`config.mk`:
```
export PLATFORM = ihp-sg13g2
export DESIGN_NAME = grf_dump_reader
export DESIGN_NICKNAME = d
export VERILOG_FILES = /design/src/rtl/grf_dump_reader_pkg.sv /design/src/rtl/grf_dump_reader.sv
export SDC_FILE = /design/constraint.sdc
export NUM_CORES = 1
export LEC_CHECK = 0
export ABC_AREA = 1
export BUFFER_PORTS_ARGS = -buffer_cell sg13g2_buf_1
export CAP_MARGIN = 0
export CORE_ASPECT_RATIO = 0.8
export CORE_MARGIN = 35
export CORE_UTILIZATION = 40
export DETAILED_ROUTE_END_ITERATION = 10
export HOLD_SLACK_MARGIN = 0.1
export PLACE_DENSITY = 0.67
export RECOVER_POWER = 100
export SLEW_MARGIN = 30
export SYNTH_ARGS = -nofsm -noshare
export SYNTH_HDL_FRONTEND = slang
export SYNTH_SLANG_ARGS = --single-unit
```
`constraint.sdc`:
```
create_clock -name clk_i -period 1.3 [get_ports clk_i]
set_input_delay 0.26 -clock clk_i [delete_from_list [all_inputs] [get_ports clk_i]]
set_output_delay 0.26 -clock clk_i [all_outputs]
set_load 0.02 [all_outputs]
```
`src/rtl/grf_dump_reader_pkg.sv`:
```
// Shared constants for the GRF dump reader: register file geometry
// (shared with the GRF itself) and the dump FSM state encodings.
package grf_dump_reader_pkg;

    // GRF geometry defaults
    localparam int GRF_DATA_W = 32;
    localparam int GRF_ADDR_W = 5;

    // Dump FSM state encodings
    localparam int         ST_W    = 2;
    localparam logic [1:0] ST_IDLE = 2'd0;
    localparam logic [1:0] ST_LOAD = 2'd1;
    localparam logic [1:0] ST_SEND = 2'd2;
    localparam logic [1:0] ST_DONE = 2'd3;

endpackage

```
`src/rtl/grf_dump_reader.sv`:
```
// GRF dump reader: on start, walks every register index through one GRF
// read port (LOAD) and presents each (index, value) pair on a valid/ready
// stream (SEND). Snoops the GRF write port to flag registers that were
// rewritten after they had already been captured (sticky stale flag).
module grf_dump_reader
    import grf_dump_reader_pkg::*;
#(
    parameter int DATA_W    = GRF_DATA_W,
    parameter int ADDR_W    = GRF_ADDR_W,
    parameter int SKIP_ZERO = 0
) (
    input  logic              clk_i,
    input  logic              reset_i,
    input  logic              start_i,
    output logic [ADDR_W-1:0] rd_addr_o,
    input  logic [DATA_W-1:0] rd_data_i,
    input  logic              wr_en_i,
    input  logic [ADDR_W-1:0] wr_addr_i,
    output logic              out_valid_o,
    input  logic              out_ready_i,
    output logic [ADDR_W-1:0] out_idx_o,
    output logic [DATA_W-1:0] out_data_o,
    output logic              busy_o,
    output logic              done_o,
    output logic              stale_o
);

    // idx carries one extra bit so the full register count is representable
    localparam logic [ADDR_W:0] IDX_ONE   = {{ADDR_W{1'b0}}, 1'b1};
    localparam logic [ADDR_W:0] IDX_ZERO  = {(ADDR_W+1){1'b0}};
    localparam logic [ADDR_W:0] FIRST_IDX = (SKIP_ZERO != 0) ? IDX_ONE : IDX_ZERO;
    localparam logic [ADDR_W:0] LAST_IDX  = {1'b0, {ADDR_W{1'b1}}};

    logic [ST_W-1:0]   state_q,    state_d;
    logic [ADDR_W:0]   idx_q,      idx_d;
    logic [ADDR_W-1:0] rd_addr_q,  rd_addr_d;
    logic [ADDR_W-1:0] out_idx_q,  out_idx_d;
    logic [DATA_W-1:0] out_data_q, out_data_d;
    logic              stale_q,    stale_d;

    logic              in_load;
    logic              in_send;
    logic              xfer;
    logic [ADDR_W:0]   wr_addr_ext;
    logic              wr_hits_captured;

    assign in_load     = (state_q == ST_LOAD);
    assign in_send     = (state_q == ST_SEND);
    assign xfer        = in_send && out_ready_i;
    assign wr_addr_ext = {1'b0, wr_addr_i};

    // A write is "late" if its target was already captured. In LOAD the
    // capture and the write share an edge, so equality only counts in SEND.
    // $0 is never written in a meaningful way, so it is excluded.
    always_comb begin
        wr_hits_captured = 1'b0;
        if (wr_en_i && (wr_addr_i != '0)) begin
            if (wr_addr_ext < idx_q)
                wr_hits_captured = 1'b1;
            else if (in_send && (wr_addr_ext == idx_q))
                wr_hits_captured = 1'b1;
        end
    end

    // Next-state logic: FSM, index walk, output holding register, stale flag
    always_comb begin
        state_d    = state_q;
        idx_d      = idx_q;
        rd_addr_d  = rd_addr_q;
        out_idx_d  = out_idx_q;
        out_data_d = out_data_q;
        stale_d    = stale_q;

        case (state_q)
            ST_IDLE: begin
                if (start_i) begin
                    idx_d   = FIRST_IDX;
                    stale_d = 1'b0;
                    state_d = ST_LOAD;
                end
            end
            ST_LOAD: begin
                // GRF read is combinational: capture the pair on this edge
                rd_addr_d  = idx_q[ADDR_W-1:0];
                out_idx_d  = idx_q[ADDR_W-1:0];
                out_data_d = rd_data_i;
                state_d    = ST_SEND;
                if (wr_hits_captured)
                    stale_d = 1'b1;
            end
            ST_SEND: begin
                if (wr_hits_captured)
                    stale_d = 1'b1;
                if (xfer) begin
                    if (idx_q == LAST_IDX) begin
                        state_d = ST_DONE;
                    end else begin
                        idx_d   = idx_q + IDX_ONE;
                        state_d = ST_LOAD;
                    end
                end
            end
            ST_DONE: begin
                // start is deliberately ignored here; a new dump needs IDLE
                state_d = ST_IDLE;
            end
            default: begin
                state_d = ST_IDLE;
            end
        endcase
    end

    // State registers with synchronous reset taking priority over everything
    always_ff @(posedge clk_i) begin
        if (reset_i) begin
            state_q    <= ST_IDLE;
            idx_q      <= IDX_ZERO;
            rd_addr_q  <= '0;
            out_idx_q  <= '0;
            out_data_q <= '0;
            stale_q    <= 1'b0;
        end else begin
            state_q    <= state_d;
            idx_q      <= idx_d;
            rd_addr_q  <= rd_addr_d;
            out_idx_q  <= out_idx_d;
            out_data_q <= out_data_d;
            stale_q    <= stale_d;
        end
    end

    // rd_addr follows idx during LOAD so the GRF data is valid for capture,
    // and holds the last address used otherwise.
    assign rd_addr_o   = in_load ? idx_q[ADDR_W-1:0] : rd_addr_q;
    assign out_valid_o = in_send;
    assign out_idx_o   = out_idx_q;
    assign out_data_o  = out_data_q;
    assign busy_o      = in_load || in_send;
    assign done_o      = (state_q == ST_DONE);
    assign stale_o     = stale_q;

endmodule
```
==> results.ini, run 1 <==
[yosys]
synth_area_leader_cell=dfrbpq_1
ys_top_cells_by_area=dfrbpq_1 60%, a21oi_1 10%, o21ai_1 7.8%
yosysUniqueCellTypes=23
syn_avg_cell_area_um2=16.0
syn_inst=262
ys_seq_area_share_pct=59.7
synth_seq_cells=51
yosys.area.top_type_share_pct=59.7
synth_area_um2=4190
yosys_warnings=1

[power_and_ir_drop]
clockPowerShare_pct=18.8
totalPowerFinal_mw=3.19
p_sw_mw=0.581
p_seq_share_pct=70.9
vdd_drop_max_uv=10600
p_comb_share_pct=10.2
p_int_mw=2.61
power_density_nw_per_um2=584
p_leak_nw=296
swShare_pct=18.2

[worst_setup_path]
worstReg2RegStart=state_q[0]
crit_family=buffers and inverters
path_class=reg2out
crit_required_ns=1.04
worstPathArrival_ns=0.94
reg2reg_slack_ns=0.14
crit_fanout=8
cp_cell_sequence=inv_2 -> nor2_2 -> buf_4 -> nand2_1 -> nand2_1 -> buf_2
ff2ff_path_depth=9
crit_slowest_cell=dfrbpq_1
crit_top_cell=nand2_1
crit_buf_inv=3
worst_setup_path_start_kind=register
rr_endpoint=out_data_o[28]
endpoint_kind=output pin
slowest_delay_ns=0.20

[routing]
drt-pass1-iter-count=4
drt-vias-per-instance=4.75
drt-wirelength-per-cell_um=22.8
ant_nets=0
routed_wl_mm=9.68
drcViolationCount=0
initialDrtViolationCount=100
dr_total_vias=2020

[floorplan]
core_area_um2=9930
initial_core_util_pct=42.1
chipWidth_um=184
die_h_um=161
num_io_pins=88
rows=23
num_tap_cells=0
dieArea_um2=29800

[clock_tree]
cts.clk_slew.worst_paths_ns=0.05
cts_tree=done
htree_levels=3
cts_buffer_depth=2
cts_inserted_buffers=9
ctsHoldBuffers=0
clk_latency_ns=0.23
clkSinkCount=51
root_buffer=buf_4

[worst_hold_path]
timing.hold.worst.class=in2reg
hold_end=state_q[1]
hold_path_startpoint=reset_i
hold_depth=2

[final_layout]
fin_util_pct=54.9
area_growth_pct=30.3
layout_commonest_cell=buf_1
final-seq-area_um2=2500
drive_gt1_share_pct=7.29
num-fill-cells=589
finish.instance_area_um2=5460
nNetsFinal=464
multi_input_area_um2=1310
layout_common_cells=103 x buf_1, 51 x tiehi, 50 x inv_1, 50 x dfrbpq_1, 48 x a21oi_1
fin_cells=425
antennaDiodeCount=0

[placement]
io_buffers=87
numPlacedInstances=409
place_hpwl_mm=8.29
placed_area_um2=5260
post-place-ws_ns=0.167
gp_routability_congestion=0.515

[sta]
final.period_utilization_pct=92.7
relSlewSlack_pct=93.3
hold_violations=0
max_freq_mhz=830
slew_viol_final=0
rsz0062_at_grt=true
drv_fanout=0
finalSetupViolCount=0
hold_ws_ns=0.165
tightest_slew_ns=0.168
clock_skew_ns=0.00376
fin_ws_ns=0.0952
finalCriticalPeriod_ns=1.20
setup_tns_ns=0

[flow_run]
cap_violations=0

[global_routing]
grt_usage_pct=4.43
grt_pass1_wl_mm=14.3
antenna_found_initial=0
grt_max_degree=9
grt_pass1_vias=2129
grt-ovfl-total=0

[outcome]
status=complete, no violations

==> worst max path at each step <==
stage,from,to,cells after the start
final,state_q[0],rd_addr_o[0],6
after global routing,state_q[0],rd_addr_o[3],7
after CTS,state_q[0],rd_addr_o[2],7
after detailed placement,state_q[1],out_data_o[21],7
after global placement,state_q[1],out_data_o[21],7
after floorplan,state_q[0],rd_addr_o[0],7
==> power by group through the flow <==
stage                     combinational [mW]  clock (mW)  sequential [mW]
after global placement                 0.324           0             2.29
final                                  0.327       0.601             2.26
after global routing                   0.370       0.681             2.26
after detailed placement               0.328           0             2.29
after floorplan                        0.143           0             2.33
after CTS                              0.330       0.623             2.26
==> final cells by class <==
class,count,area share (%)
tie,51,6.78
clock inverter,5,0.499
multi-input combinational,148,24.0
sequential,51,45.8
timing repair buffer,113,15.6
inverter,48,4.96
clock buffer,9,2.39
==> state kept, by name (all words and copies together), names as in the netlist <==
signal      cells
out_data_o     32
idx_q           6
out_idx_o       5
rd_addr_q       5
state_q         2
stale_o         1
==> timing repair <==
action | 4_1_cts | 5_1_grt
resized for setup | 4 | 6
setup buffers | 0 | 2
hold endpoints to repair | 0 | 0
setup endpoints to repair | 4 | 5
==> cell families (layout without fill, tap and decap cells) <==
| group | Yosys count | after routing | share of synthesized area [%] |
|---|---|---|---|
| buffers and inverters | 62 | 175 | 9.06 |
| other | 1 | 51 | 0.173 |
| flip-flops | 51 | 51 | 59.7 |
| AO/OA/AOI/OAI | 89 | 89 | 19.6 |
| AND/OR/NAND/NOR | 59 | 59 | 11.5 |
==> cell usage after synthesis <==
master,n
a21oi_1,48
a221oi_1,1
a22oi_1,4
and3_1,1
buf_1,12
buf_2,1
buf_4,1
dfrbpq_1,51
inv_1,46
inv_2,1
inv_4,1
nand2_1,33
nand2_2,4
nand2b_1,1
nand3_1,1
nand3b_1,1
nor2_1,8
nor2_2,2
nor2b_1,2
nor3_1,5
nor4_1,1
o21ai_1,36
tiehi,1
==> routing by layer <==
metal / part of all wire, % / global-route usage, % / wire [um] / up-vias
Metal1: - / - / - / 1158
Metal2: 58 / 11.6 / 5640 / 846
Metal3: 41 / 6.63 / 3970 / 16
Metal4: 0.71 / 0 / 69 / 0
Metal5: 0 / 0 / 0 / -
(Power assumes the default switching activity.)
==> run 2, diff against run 1 <==
--- a/config.mk
+++ b/config.mk
@@ -13,8 +13,9 @@
 export CORE_UTILIZATION = 40
 export DETAILED_ROUTE_END_ITERATION = 10
 export HOLD_SLACK_MARGIN = 0.1
-export PLACE_DENSITY = 0.67
+export PLACE_DENSITY = 0.68
 export RECOVER_POWER = 100
+export SKIP_CTS_REPAIR_TIMING = 1
 export SLEW_MARGIN = 30
 export SYNTH_ARGS = -nofsm -noshare
 export SYNTH_HDL_FRONTEND = slang
==> results.ini, run 2 (synthesized netlist as in run 1, its figures left out) <==
[routing]
dr_total_vias=2022  ; +0.099%
drt-pass1-iter-count=4  ; unchanged
drt-vias-per-instance=4.74  ; -0.37%
drt-wirelength-per-cell_um=23.3  ; +2.4%
initialDrtViolationCount=127  ; +27%
drcViolationCount=0  ; unchanged
routed_wl_mm=9.96  ; +2.9%
ant_nets=0  ; unchanged

[sta]
final.period_utilization_pct=94.1  ; +1.4 points
drv_fanout=0  ; unchanged
finalCriticalPeriod_ns=1.22  ; +0.0185 ns
slew_viol_final=0  ; unchanged
tightest_slew_ns=0.177  ; +0.00904 ns
finalSetupViolCount=0  ; unchanged
max_freq_mhz=817  ; -1.5%
hold_violations=0  ; unchanged
relSlewSlack_pct=93.0  ; -0.36 points
clock_skew_ns=0.00427  ; +0.000514 ns
rsz0062_at_grt=true

[final_layout]
fin_util_pct=55.1  ; +0.15 points
area_growth_pct=30.7
layout_common_cells=106 x buf_1, 51 x tiehi, 50 x inv_1, 50 x dfrbpq_1, 48 x a21oi_1
largest_register_ffs=32  ; unchanged
drive_gt1_share_pct=7.49  ; +0.20 points
layout_commonest_cell=buf_1
nNetsFinal=466  ; +0.43%
antennaDiodeCount=0  ; unchanged

[floorplan]
chipWidth_um=184  ; unchanged
rows=23  ; unchanged
num_io_pins=88  ; unchanged
die_h_um=161  ; unchanged
dieArea_um2=29800  ; unchanged
num_tap_cells=0  ; unchanged
core_area_um2=9930  ; unchanged
initial_core_util_pct=42.1  ; unchanged

[power_and_ir_drop]
swShare_pct=18.6  ; +0.31 points
power_density_nw_per_um2=585  ; about the same
p_seq_share_pct=70.7  ; -0.2 points
vdd_drop_max_uv=10800  ; +1.6%
totalPowerFinal_mw=3.20  ; +0.34%
p_sw_mw=0.593  ; +2.1%
p_comb_share_pct=10.3  ; about the same
p_leak_nw=291  ; -1.9%
p_int_mw=2.61  ; about the same
clockPowerShare_pct=19.0  ; +0.2 points

[clock_tree]
clk_latency_ns=0.23  ; about the same
clkSinkCount=51  ; unchanged
cts_inserted_buffers=9  ; unchanged
root_buffer=buf_4
cts.clk_slew.worst_paths_ns=0.05  ; about the same
htree_levels=3  ; unchanged
cts_buffer_depth=2  ; unchanged
cts_tree=done

[worst_hold_path]
timing.hold.worst.class=in2reg

[global_routing]
grt_pass1_vias=2130  ; +0.047%
antenna_found_initial=0  ; unchanged
grt_usage_pct=4.50  ; +0.068 points
grt_max_degree=9  ; unchanged
grt_pass1_wl_mm=14.5  ; +1.9%
grt-ovfl-total=0  ; unchanged

[worst_setup_path]
endpoint_kind=output pin
slowest_delay_ns=0.20  ; about the same
worst_setup_path_start_kind=register
worstPathArrival_ns=0.96  ; +0.02 ns
cp_cell_sequence=inv_2 -> nor2_2 -> buf_2 -> nand2_1 -> nand2_1 -> buf_2
crit_required_ns=1.04  ; about the same
path_class=reg2out
crit_slowest_cell=dfrbpq_1
crit_fanout=4  ; -4

[placement]
gp_routability_congestion=0.526  ; +2.1%
io_buffers=87  ; unchanged
place_hpwl_mm=8.47  ; +2.2%

[flow_run]
cap_violations=0  ; unchanged

[outcome]
status=complete, no violations

[run 2: power by group through the flow]
stage / clock, mW / combinational [mW] / sequential (mW)
6_report: 0.609 / 0.330 / 2.26
5_1_grt: 0.687 / 0.372 / 2.26
4_1_cts: 0.640 / 0.329 / 2.26
3_5_place_dp: 0 / 0.327 / 2.29
3_3_place_gp: 0 / 0.321 / 2.29
2_1_floorplan: 0 / 0.143 / 2.33
[run 2: per-layer routing]
| metal | wire [um] | part of all wire, % | vias up | track usage [%] |
|---|---|---|---|---|
| Metal1 | - | - | 1160 | - |
| Metal2 | 5740 | 58 | 853 | 11.7 |
| Metal3 | 4190 | 42 | 9 | 6.78 |
| Metal4 | 28 | 0.28 | 0 | 0 |
| Metal5 | 0 | 0 | - | 0 |
[run 2: final cells by class]
| class | instances | area, um2 |
|---|---|---|
| clock inverters | 5 | 27.2 |
| clock buffers | 9 | 131 |
| repair buffers | 115 | 856 |
| fillers | 621 | 4460 |
| flip-flops and latches | 51 | 2500 |
| multi-input cells | 148 | 1320 |
| inverters | 48 | 270 |
| tie cells | 51 | 370 |
[run 2: stage by stage]
step           setup WS (ns)  hold WS, ns  TNS (ns)  cell area, um2  std cells
2_1_floorplan          0.302        0.254         0            4550        312
3_3_place_gp           0.227        0.266         0            5250        408
3_5_place_dp           0.174        0.268         0            5250        408
4_1_cts              -0.0724        0.164    -0.265            5410        422
5_1_grt             0.000172        0.156         0            5470        427
6_report              0.0767        0.182         0            5470        427
[run 2: final timing paths]
path / from / end / slack [ns] / depth (start not counted)
worst min-delay path: rd_data_i[21] / out_data_o[21] / 0.18 / 3
worst max register to register: state_q[0] / out_data_o[8] / 0.15 / 8
worst max-delay path: state_q[0] / rd_addr_o[4] / 0.08 / 6
worst min register to register: idx_q[5] / idx_q[5] / 0.28 / 2
[run 2: worst max-delay path: cells and delay by family (launching register included)]
| family | cells | cell delay [ns] |
|---|---|---|
| and+or+nand+nor | 3 | 0.25 |
| buffers and inverters | 3 | 0.29 |
| DFF | 1 | 0.20 |
